`src/rtl/fir_pkg.sv`:
```
// Shared constants and the signed sample type for the FIR datapath.
package fir_pkg;

  localparam int FIR_IN_W         = 3;
  localparam int FIR_COEFF_W      = 16;
  localparam int FIR_NUM_TAPS     = 10;
  localparam int FIR_CLK_DIV_300K = 40;

  typedef logic signed [FIR_IN_W-1:0] fir_sample_t;

endpackage

```
`src/rtl/sync_fifo.sv`:
```
// Small synchronous FIFO with an occupancy counter; push-when-full and
// pop-when-empty are ignored so the pointers never run past each other.
module sync_fifo
  import fir_pkg::*;
#(
  parameter int DW    = FIR_IN_W,
  parameter int DEPTH = 4
) (
  input  logic                       clk,
  input  logic                       rst,
  input  logic                       push,
  input  logic [DW-1:0]              push_data,
  input  logic                       pop,
  output logic [DW-1:0]              head,
  output logic                       full,
  output logic                       empty,
  output logic [$clog2(DEPTH+1)-1:0] level
);

  localparam int AW = $clog2(DEPTH);
  localparam int LW = $clog2(DEPTH+1);

  logic [DW-1:0] mem [DEPTH];
  logic [AW-1:0] wr_ptr;
  logic [AW-1:0] rd_ptr;
  logic          do_push;
  logic          do_pop;

  assign full    = (level == LW'(DEPTH));
  assign empty   = (level == '0);
  assign do_push = push && !full;
  assign do_pop  = pop && !empty;
  assign head    = mem[rd_ptr];

  // NOTE: sequential state uses non-blocking assignments so every register
  // samples pre-edge values regardless of statement order.
  always_ff @(posedge clk) begin
    if (rst) begin
      wr_ptr <= '0;
      rd_ptr <= '0;
      level  <= '0;
    end else begin
      if (do_push) wr_ptr <= wr_ptr + AW'(1);
      if (do_pop)  rd_ptr <= rd_ptr + AW'(1);
      case ({do_push, do_pop})
        2'b10:   level <= level + LW'(1);
        2'b01:   level <= level - LW'(1);
        default: level <= level;
      endcase
    end
  end

  // NOTE: storage is deliberately not reset; an entry is only ever read after
  // it has been written, and leaving it out keeps the array a plain RAM.
  always_ff @(posedge clk) begin
    if (do_push) mem[wr_ptr] <= push_data;
  end

endmodule

```
`src/rtl/fir_sample_feeder.sv`:
```
// Producer end of the FIR sample interface: FIFO-buffers upstream samples and
// presents one per 300 kHz strobe. Define FIR_FEEDER_UNDERRUN_STALL_EN to stall
// (no accumulate, hold sample) instead of inserting zero on an empty strobe.
module fir_sample_feeder
  import fir_pkg::*;
#(
  parameter int CLK_DIV = FIR_CLK_DIV_300K,
  parameter int DEPTH   = 4,
  parameter int DW      = FIR_IN_W
) (
  input  logic                       iClk_12M,
  input  logic                       iRst,
  input  logic                       iInValid,
  input  logic signed [DW-1:0]       iInData,
  output logic                       oInReady,
  input  logic                       iClrUnderrun,
  output logic                       oEnSample_300k,
  output logic                       oEnAcc,
  output logic signed [DW-1:0]       oFirIn,
  output logic [$clog2(DEPTH+1)-1:0] oLevel,
  output logic                       oUnderrun
);

  localparam int CW = $clog2(CLK_DIV);

  logic [CW-1:0] div_cnt;
  logic          tick;
  logic          fifo_full;
  logic          fifo_empty;
  logic [DW-1:0] fifo_head;

  assign tick     = (div_cnt == CW'(CLK_DIV - 1));
  assign oInReady = !fifo_full;

  always_ff @(posedge iClk_12M) begin
    if (iRst)      div_cnt <= '0;
    else if (tick) div_cnt <= '0;
    else           div_cnt <= div_cnt + CW'(1);
  end

  // The tick pops the head; a push in the same edge lands behind it, so an
  // empty-FIFO tick never sees the sample arriving alongside it.
  sync_fifo #(
    .DW    (DW),
    .DEPTH (DEPTH)
  ) u_fifo (
    .clk       (iClk_12M),
    .rst       (iRst),
    .push      (iInValid && oInReady),
    .push_data (iInData),
    .pop       (tick),
    .head      (fifo_head),
    .full      (fifo_full),
    .empty     (fifo_empty),
    .level     (oLevel)
  );

  always_ff @(posedge iClk_12M) begin
    if (iRst) begin
      oEnSample_300k <= 1'b0;
      oEnAcc         <= 1'b0;
      oFirIn         <= '0;
      oUnderrun      <= 1'b0;
    end else begin
      oEnSample_300k <= tick;
      oEnAcc         <= 1'b0;
      if (tick && !fifo_empty) begin
        oFirIn <= fifo_head;
        oEnAcc <= 1'b1;
      end else if (tick) begin
`ifdef FIR_FEEDER_UNDERRUN_STALL_EN
        oEnAcc <= 1'b0;
`else
        oFirIn <= '0;
        oEnAcc <= 1'b1;
`endif
      end
      // A new underrun outranks a clear arriving on the same edge.
      if (tick && fifo_empty) oUnderrun <= 1'b1;
      else if (iClrUnderrun)  oUnderrun <= 1'b0;
    end
  end

endmodule
```
`config.mk`:
```
export PLATFORM = ihp-sg13g2
export DESIGN_NAME = fir_sample_feeder
export DESIGN_NICKNAME = d
export VERILOG_FILES = /design/src/rtl/fir_pkg.sv /design/src/rtl/sync_fifo.sv /design/src/rtl/fir_sample_feeder.sv
export SDC_FILE = /design/constraint.sdc
export NUM_CORES = 1
export LEC_CHECK = 0
export ABC_CLOCK_PERIOD_IN_PS = 1000
export BUFFER_PORTS_ARGS = -buffer_cell sg13g2_buf_2
export CORE_MARGIN = 20
export CORE_UTILIZATION = 51
export CTS_BUF_LIST = sg13g2_buf_16
export DETAILED_ROUTE_END_ITERATION = 16
export GPL_ROUTABILITY_DRIVEN = 1
export GPL_TIMING_DRIVEN = 0
export PLACE_DENSITY = 0.76
export SYNTH_ARGS = -nofsm -noshare
export SYNTH_HDL_FRONTEND = slang
export SYNTH_SLANG_ARGS = --single-unit
```
`constraint.sdc`:
```
create_clock -name iClk_12M -period 1 [get_ports iClk_12M]
set_input_delay 0.15 -clock iClk_12M [delete_from_list [all_inputs] [get_ports iClk_12M]]
set_output_delay 0.15 -clock iClk_12M [all_outputs]
set_load 0.01 [all_outputs]
```
==> metrics.cfg, run 1 <==
[status]
status = finished, violations left
violations = setup timing

[detailed_routing]
drt_iter0_markers = 69
wl_per_cell_um = 22.4
routed_wl_um = 4840
drc = 0
wl_metal4_um = 259
dr_wl_metal3_um = 1830
dr.pass1.iters = 4
ant_nets = 0
vias_per_cell = 5.48
vias = 1183
wl_metal2_um = 2760

[sta]
timing.fmax_mhz = 946
final_max_slew_viol_count = 0
skew_ps = 1.76
fin_crit_sh_pct = 106
fin_crit_ps = 1060
finalSetupViolCount = 8
worst_slack_ps = -56.7
rsz0062_at_grt = true
drv_fanout = 0
slew_headroom_pct = 88.9
hold_viol = 0
tightest_slew_ps = 279
hold_slack_ps = 210

[clocking]
h-tree-depth = 3
cts_tree = built
cts_made_buffers = 9
clock_sinks = 32
cts_hold_buf = 0
clockBufferDepth = 2
clk_latency_ps = 150
root_buffer = buf_16
cts.clk_slew.worst_paths_ps = 20

[power]
finalPower_mw = 4.04
ir_drop_mv = 6.39
p_per_area_nw_per_um2 = 1070
leakagePower_nw = 102

[worst_setup_path]
setup.worst_path.end_class = register
required_ps = 1030
path_class = reg -> reg
worstPathArrival_ps = 1080
regToRegSetupSlack_ps = -60
cp_max_fo = 4
startpoint_type = register

[die]
io_pins = 17
num_tap_cells = 0
core_area_um2 = 4900
dieArea_um2 = 12600
initial_core_util_pct = 54.6
num_rows = 18
die_h_um = 112
die-width_um = 112

[yosys]
yosysSeqAreaShare_pct = 58.6
yosysUniqueCellTypes = 30
synth_top_area_cell = dfrbpq_1
syn_avg_cell_area_um2 = 21.4
ys_top_cells_by_area = dfrbpq_1, mux2_1, mux4_1
synth_top_area_share_pct = 58.6
syn_area_um2 = 2670
ys_seq_elements = 32
synthesis.instances = 125
ys.warnings.count = 1

[layout]
diodes = 0
syn_to_final_growth_pct = 40.9
final_net_count = 218
num-fill-cells = 191
drive_above_1_share_pct = 21.8
multiInputGateArea_um2 = 1060
seq_area_um2 = 1580

[global_routing]
grt_remaining_overflow = 0
antenna_found_initial = 0
grt_start_max_net_pins = 9
grt_usage_pct = 5.61
first_global_vias = 1142
grt_first_pass_wirelength_um = 7470

[place]
dp_slack_ps = -252
post-dp-hpwl_um = 3300
port_buffers = 15
place_congestion = 0.457

[job]
cap_viol_max_count = 0

[worst_hold_path]
hold_path.class = in -> reg

## worst paths after layout
check                   startpoint          endpoint  cells past startpoint
hold reg to reg   u_fifo.mem[2][1]  u_fifo.mem[2][1]                      1
setup reg to reg        div_cnt[2]   u_fifo.level[0]                      7
setup / recovery        div_cnt[2]   u_fifo.level[0]                      7
hold / removal          iInData[0]  u_fifo.mem[3][0]                      2
## critical path: stages (launching register included)
cell and delay (ps):
dfrbpq_2 180, nand3_1 130, buf_4 120, nor3_2 130
buf_2 130, mux2_1 90, o21ai_1 60, o21ai_1 90
## area by class of cell
cell class | count | share of cell area (%)
buffer | 4 | 0.770
clock buffer | 9 | 10.8
clock inverter | 7 | 1.01
inverter | 2 | 0.289
multi-input combinational | 84 | 28.2
sequential | 32 | 41.9
tie | 32 | 6.16
timing repair buffer | 46 | 10.8
## repair_timing
item / 4_1_cts / 5_1_grt
setup buffers: 18 / 8
pin swaps: 10 / 12
setup endpoints to repair: 25 / 23
gates resized for setup: 13 / 5
## sequential cells by signal, indices dropped and copies added, names as in the netlist, named ones only
signal and count:
u_fifo.level 3, oEnSample_300k 1, u_fifo.mem 12, oFirIn 3
u_fifo.rd_ptr 2, u_fifo.wr_ptr 2, oUnderrun 1, div_cnt 6
## logic make-up after synthesis
group	share of synthesized area, %
compound gates	5.69
xor+xnor	4.34
buf+inv	2.31
flops	58.6
simple gates	15.7
other cells	0.271
mux	13.1
## cells in the mapped netlist
| library cell | number |
|---|---|
| nor3_2 | 1 |
| nand2_2 | 1 |
| tiehi | 1 |
| nor2b_1 | 2 |
| or2_1 | 1 |
| inv_1 | 2 |
| xnor2_1 | 4 |
| nor2_1 | 15 |
| nor4_1 | 1 |
| nor4_2 | 1 |
| a21o_1 | 1 |
| mux2_1 | 13 |
| nand2b_1 | 1 |
| a22oi_1 | 4 |
| dfrbpq_1 | 32 |
| o21ai_1 | 6 |
| buf_4 | 1 |
| or3_1 | 2 |
| nand4_1 | 3 |
| nand3b_1 | 2 |
| nor3_1 | 3 |
| and2_1 | 1 |
| a21oi_1 | 3 |
| and4_1 | 1 |
| buf_1 | 5 |
| mux4_1 | 3 |
| nand3_1 | 4 |
| xor2_1 | 4 |
| a21oi_2 | 1 |
| nand2_1 | 6 |
## layer usage
layer | vias to the layer above | global-route usage, % | share of wire, %
Metal1 | 616 | - | -
Metal2 | 531 | 16.1 | 57
Metal3 | 36 | 7.39 | 38
Metal4 | 0 | 0.156 | 5.3
Metal5 | - | 0 | 0
## metrics by stage
step,utilization (%),cells,area [µm²],setup TNS (ps)
floorplan,-,156,2910,-27.7
global placement,62.2,171,3050,-1630
detailed placement,62.9,176,3080,-3530
CTS,75.5,208,3700,-122
global route,76.9,216,3770,-876
finish,76.9,216,3770,-219
## power by group
part | internal [mW] | switching, mW
Combinational | 0.137 | 0.0979
Clock | 1.32 | 0.459
Sequential | 1.96 | 0.0581
## cells in the final DEF, fill, tap and decap left out, drive strengths merged, types with 6 or more instances in the layout
cell type  count
nand2          7
buf           59
inv            9
mux2          13
o21ai          6
tiehi         32
dfrbpq        32
nor2          15
No activity file was read; power rests on OpenSTA's default activity.
==> run 2: changes to the inputs <==
HOLD_SLACK_MARGIN = 0.12   (was not set)
MAX_ROUTING_LAYER = Metal4   (was not set)
==> run 2 against run 1 <==
Net effect: the run still ends with setup timing unresolved; flip-flop and latch count unchanged; setup slack worse by 8.3 ps; combinational power about the same; die area unchanged; non-clock buffer count up 2; total power about the same; critical endpoint unchanged; largest cell class unchanged; highest routed layer unchanged.
==> metrics.cfg, run 2 (synthesis gave the netlist of run 1 again) <==
[worst_setup_path]
cp_slowest_stage_delay_ps = 180  ; about the same
setup.worst_path.end_class = register  ; unchanged
startpoint_type = register  ; unchanged
crit_top_cell = o21ai_1  ; unchanged
cp_max_fo = 4  ; unchanged
worstPathArrival_ps = 1090  ; was 1080 ps
path_class = reg -> reg  ; unchanged
critPathSlowestCell = dfrbpq_2  ; unchanged
required_ps = 1030  ; about the same
cp_cell_sequence = nand3_1 -> buf_4 -> nor3_2 -> buf_2 -> mux2_1 -> o21ai_1 -> o21ai_1  ; unchanged

[detailed_routing]
dr.pass1.iters = 4  ; unchanged
vias_per_cell = 5.41  ; was 5.48
routed_wl_um = 4850  ; was 4840 µm
wl_per_cell_um = 22.2  ; was 22.4 µm
wl_metal4_um = 216  ; was 259 µm
dr_wl_metal3_um = 1810  ; was 1830 µm
wl_metal2_um = 2820  ; was 2760 µm
ant_nets = 0  ; unchanged
vias = 1180  ; was 1,183
drt_iter0_markers = 96  ; was 69
drc = 0  ; unchanged

[layout]
layout_commonest_cell = tiehi  ; unchanged
syn_to_final_growth_pct = 41.5  ; was 40.9%
reg_top3 = u_fifo.mem (12), div_cnt (6)  ; unchanged
top_register = u_fifo.mem  ; unchanged
postLayoutCoreUtil_pct = 77.2  ; was 76.9%
largest_register_ffs = 12  ; unchanged
drive_above_1_share_pct = 21.6  ; was 21.8%
final_net_count = 220  ; was 218
mostFrequentLayoutCells = tiehi, buf_1, dfrbpq_1, buf_2, nor2_1  ; unchanged
diodes = 0  ; unchanged
num-fill-cells = 189  ; was 191
fin_cells = 218  ; was 216

[status]
status = finished, violations left  ; unchanged
violations = setup timing  ; unchanged

[power]
ir_drop_mv = 6.38  ; was 6.39 mV
p_per_area_nw_per_um2 = 1070  ; about the same
leakagePower_nw = 101  ; was 102 nW
finalPower_mw = 4.04  ; about the same

[die]
initial_core_util_pct = 54.6  ; unchanged
core_area_um2 = 4900  ; unchanged
num_tap_cells = 0  ; unchanged
die_h_um = 112  ; unchanged
io_pins = 17  ; unchanged
dieArea_um2 = 12600  ; unchanged
num_rows = 18  ; unchanged
die-width_um = 112  ; unchanged

[sta]
timing.fmax_mhz = 939  ; was 946 MHz
drv_fanout = 0  ; unchanged
hold_viol = 0  ; unchanged
final_max_slew_viol_count = 0  ; unchanged
rsz0062_at_grt = true  ; unchanged
worst_slack_ps = -65.0  ; was -56.7 ps
skew_ps = 4.47  ; was 1.76 ps
fin_crit_sh_pct = 106  ; about the same
slew_headroom_pct = 88.8  ; was 88.9%
tightest_slew_ps = 282  ; was 279 ps
finalSetupViolCount = 9  ; was 8
fin_crit_ps = 1060  ; about the same

[place]
post-dp-hpwl_um = 3300  ; unchanged
placed_cells = 176  ; unchanged
port_buffers = 15  ; unchanged
place_congestion = 0.563  ; was 0.457

[clocking]
clockBufferDepth = 2  ; unchanged
clk_latency_ps = 160  ; was 150 ps
h-tree-depth = 3  ; unchanged
cts_hold_buf = 0  ; unchanged
cts.clk_slew.worst_paths_ps = 20  ; about the same
root_buffer = buf_16  ; unchanged
clock_sinks = 32  ; unchanged
cts_made_buffers = 9  ; unchanged
cts_tree = built  ; unchanged

[worst_hold_path]
hold_path.class = in -> reg  ; unchanged

[global_routing]
grt_first_pass_wirelength_um = 7510  ; was 7470 µm
grt_start_max_net_pins = 9  ; unchanged
grt_usage_pct = 7.86  ; was 5.61%
antenna_found_initial = 0  ; unchanged
first_global_vias = 1145  ; was 1,142
grt_remaining_overflow = 0  ; unchanged

[job]
cap_viol_max_count = 0  ; unchanged

## run 2: cell types whose count changed in the layout (fill, tap and decap cells not counted)
| cell | previous run | this run |
|---|---|---|
| buf_1 | 28 | 30 |
## run 2: final cells by class
type	instances	area (µm²)	share of cell area (%)
Buffer	4	29.0	0.767
Clock buffer	9	408	10.8
Clock inverter	7	38.1	1.01
Inverter	2	10.9	0.288
Multi-Input combinational cell	84	1060	28.1
Sequential cell	32	1580	41.7
Tie cell	32	232	6.14
Timing Repair Buffer	48	423	11.2
## run 2: layer usage
layer | global-route usage, % | part of all wire, % | up-vias
Metal3 | 7.30 | 37 | 34
Metal2 | 16.3 | 58 | 524
Metal5 | - | 0 | -
Metal1 | - | - | 622
Metal4 | 0.156 | 4.5 | 0
## run 2: repair_timing
item                                    in CTS  in global routing
endpoints found under the setup margin      25                 23
cloned                                       0                  0
setup buffers                               18                 10
gates resized for setup                     13                  5
pin swaps                                   10                  8
hold endpoints to repair                     0                  0
## run 2: critical path: cells and delay by family, from the launching register on
kind,cells,cell delay (ps)
AO/OA/AOI/OAI,2,150
AND/OR/NAND/NOR,2,270
buffers and inverters,2,250
multiplexers,1,90
flip-flops,1,180
## run 2: report_power, final
part	switching (mW)	internal (mW)	total [mW]
registers	0.0590	1.96	2.02
logic	0.0973	0.137	0.235
clock network	0.461	1.32	1.79
## run 2: metrics by stage
stage	setup WS (ps)	instance area (µm²)	hold slack (ps)	setup TNS [ps]
6_report	-65.0	3780	208	-251
5_1_grt	-131	3780	197	-1040
4_1_cts	-22.2	3700	201	-122
3_5_place_dp	-252	3080	277	-3530
3_3_place_gp	-170	3050	270	-1630
2_1_floorplan	-9.01	2910	261	-27.7
## run 2: path summary, 6_finish.rpt
check                   startpoint                to  slack, ps  depth (start not counted)
setup / recovery        div_cnt[2]   u_fifo.level[0]        -60                          7
hold / removal          iInData[0]  u_fifo.mem[3][0]        210                          2
setup reg to reg        div_cnt[2]   u_fifo.level[0]        -60                          7
hold reg to reg   u_fifo.mem[2][1]  u_fifo.mem[2][1]        320                          1
==> run 3: changes to the inputs <==
--- a/config.mk
+++ b/config.mk
@@ -8,6 +8,9 @@
 export ABC_CLOCK_PERIOD_IN_PS = 1000
 export BUFFER_PORTS_ARGS = -buffer_cell sg13g2_buf_2
+export CELL_PAD_IN_SITES_DETAIL_PLACEMENT = 1
+export CELL_PAD_IN_SITES_GLOBAL_PLACEMENT = 2
+export CORE_ASPECT_RATIO = 1.75
 export CORE_MARGIN = 20
-export CORE_UTILIZATION = 51
+export CORE_UTILIZATION = 37
 export CTS_BUF_LIST = sg13g2_buf_16
 export DETAILED_ROUTE_END_ITERATION = 16
@@ -16,5 +19,6 @@
 export HOLD_SLACK_MARGIN = 0.12
 export MAX_ROUTING_LAYER = Metal4
-export PLACE_DENSITY = 0.76
+export PLACE_DENSITY_LB_ADDON = 0.1
+export SKIP_CTS_REPAIR_TIMING = 1
 export SYNTH_ARGS = -nofsm -noshare
 export SYNTH_HDL_FRONTEND = slang
==> constraint.sdc (replaced) <==
create_clock -name iClk_12M -period 1 [get_ports iClk_12M]
set_input_delay 0.1 -clock iClk_12M [delete_from_list [all_inputs] [get_ports iClk_12M]]
set_output_delay 0.1 -clock iClk_12M [all_outputs]
set_load 0.01 [all_outputs]
==> run 3 against run 2 <==
Net effect: the run still ends with setup timing unresolved; critical path depth rose by 1; register-to-register slack barely moved; clock skew fell by 1.9 ps; count of clock-buffer cells in the layout did not move; global-route usage fell by 1.7 points; wire length rose by 7.6%; first-iteration DRC count fell by 55%; sequential share of layout area fell by 0.90 points; critical path type unchanged; largest power group unchanged.
==> metrics.cfg, run 3 (synthesis gave the netlist of run 1 again) <==
[detailed_routing]
wl_per_cell_um = 23.9  ; was 22.2 µm
wl_metal2_um = 3470  ; was 2820 µm
dr_wl_metal3_um = 1710  ; was 1810 µm
routed_wl_um = 5220  ; was 4850 µm
dr.pass1.iters = 4  ; unchanged
drc = 0  ; unchanged
drt_iter0_markers = 43  ; was 96
vias = 1125  ; was 1,180
wl_metal4_um = 45  ; was 216 µm
vias_per_cell = 5.16  ; was 5.41
ant_nets = 0  ; unchanged

[power]
leakagePower_nw = 201  ; was 101 nW
p_per_area_nw_per_um2 = 1050  ; was 1070 nW/µm²
finalPower_mw = 4.06  ; was 4.04 mW
ir_drop_mv = 7.13  ; was 6.38 mV

[layout]
syn_to_final_growth_pct = 44.6  ; was 41.5%
top_register = u_fifo.mem  ; unchanged
postLayoutCoreUtil_pct = 55.3  ; was 77.2%
reg_top3 = u_fifo.mem (12), div_cnt (6)  ; unchanged
num-fill-cells = 463  ; was 189
layout_commonest_cell = tiehi  ; unchanged
fin_cells = 218  ; unchanged
mostFrequentLayoutCells = tiehi, buf_1, dfrbpq_1, buf_2  ; was tiehi, buf_1, dfrbpq_1, buf_2, nor2_1
final_net_count = 220  ; unchanged
diodes = 0  ; unchanged
largest_register_ffs = 12  ; unchanged
drive_above_1_share_pct = 24.3  ; was 21.6%

[die]
io_pins = 17  ; unchanged
die-width_um = 104  ; was 112 µm
core_area_um2 = 7000  ; was 4900 µm²
dieArea_um2 = 15900  ; was 12,600 µm²
initial_core_util_pct = 38.2  ; was 54.6%
num_tap_cells = 0  ; unchanged
num_rows = 29  ; was 18
die_h_um = 152  ; was 112 µm

[place]
placed_cells = 176  ; unchanged
dp_slack_ps = -281  ; was -252 ps
port_buffers = 15  ; unchanged
post-dp-hpwl_um = 3630  ; was 3300 µm
place_congestion = 0.582  ; was 0.563

[clocking]
clockBufferDepth = 2  ; unchanged
cts_tree = built  ; unchanged
root_buffer = buf_16  ; unchanged
cts_made_buffers = 9  ; unchanged
h-tree-depth = 3  ; unchanged
clock_sinks = 32  ; unchanged
clk_latency_ps = 160  ; about the same
cts.clk_slew.worst_paths_ps = 20  ; about the same

[global_routing]
antenna_found_initial = 0  ; unchanged
first_global_vias = 1130  ; was 1,145
grt_first_pass_wirelength_um = 7390  ; was 7510 µm
grt_start_max_net_pins = 9  ; unchanged
use_metal4_pct = 0  ; was 0.156%
busiest_layer = Metal2  ; unchanged
grt_remaining_overflow = 0  ; unchanged
grt.metal3_usage_pct = 5.28  ; was 7.30%
metal2_usage_pct = 13.5  ; was 16.3%
grt_usage_pct = 6.17  ; was 7.86%

[sta]
drv_fanout = 0  ; unchanged
tightest_slew_ps = 196  ; was 282 ps
finalSetupViolCount = 9  ; unchanged
timing.fmax_mhz = 945  ; was 939 MHz
fin_crit_ps = 1060  ; about the same
worst_slack_ps = -58.0  ; was -65.0 ps
rsz0062_at_grt = true  ; unchanged
hold_viol = 0  ; unchanged
slew_headroom_pct = 92.2  ; was 88.8%
fin_crit_sh_pct = 106  ; about the same
skew_ps = 2.62  ; was 4.47 ps
final_max_slew_viol_count = 0  ; unchanged
setup_tns_ps = -312  ; was -251 ps

[status]
violations = setup timing  ; unchanged
status = finished, violations left  ; unchanged

[worst_setup_path]
cp_max_fo = 5  ; was 4
crit_top_cell = buf_1  ; was o21ai_1
worst-path-buf-inv = 4  ; was 2
required_ps = 1030  ; about the same
startpoint_type = register  ; unchanged
critPathSlowestCell = dfrbpq_2  ; unchanged
path_delay_family = buffers and inverters  ; was simple AND/OR/NAND/NOR gates
path_class = reg -> reg  ; unchanged
worstPathArrival_ps = 1090  ; about the same
setup.worst_path.end_class = register  ; unchanged
cp_cell_sequence = nand3_1 -> buf_4 -> buf_1 -> nor4_2 -> buf_2 -> buf_1 -> xnor2_1 -> nor2_1  ; was nand3_1 -> buf_4 -> nor3_2 -> buf_2 -> mux2_1 -> o21ai_1 -> o21ai_1
cp_slowest_stage_delay_ps = 190  ; was 180 ps

[job]
cap_viol_max_count = 0  ; unchanged

[worst_hold_path]
hold_path.class = in -> reg  ; unchanged

==> run 3: cell count changes in the layout (fill, tap and decap cells not counted) <==
cell     change
nor3_1       -1
buf_1        -2
nor3_2       +1
nor4_2       +1
nor4_1       -1
buf_8        +3
nor2_2       +1
nor2b_1      -1
nor2b_2      +1
buf_2        -3
nor2_1       -1
buf_4        +2
==> run 3: layer usage <==
metal   up-vias  share of wire (%)
Metal1      619                  -
Metal2      500                 66
Metal3        6                 33
Metal4        0               0.86
Metal5        -                  0
==> run 3: stage by stage <==
step	hold slack [ps]	area, µm²
6_report	162	3870
5_1_grt	156	3870
4_1_cts	154	3530
3_5_place_dp	276	3080
3_3_place_gp	278	3050
2_1_floorplan	229	2910
==> run 3: layout make-up <==
cell class / instances / area [µm²] / area share [%]
inverter: 2 / 10.9 / 0.282
clock inverter: 7 / 38.1 / 0.985
sequential: 32 / 1580 / 40.8
clock buffer: 9 / 408 / 10.6
timing repair buffer: 48 / 481 / 12.4
tie: 32 / 232 / 6.01
multi-input combinational: 84 / 1090 / 28.2
buffer: 4 / 29.0 / 0.751
==> run 3: path summary, 6_finish.rpt <==
kind / from / end / slack, ps / depth (start not counted)
max: div_cnt[1] / register / -60 / 8
max reg2reg: div_cnt[1] / register / -60 / 8
min: iInData[2] / u_fifo.mem[3][2] / 160 / 2
min reg2reg: u_fifo.mem[1][1] / u_fifo.mem[1][1] / 320 / 1
==> run 3: power breakdown <==
part	switching, mW	total [mW]	internal [mW]
combinational	0.0971	0.245	0.148
sequential	0.0629	2.02	1.96
clock	0.466	1.79	1.32
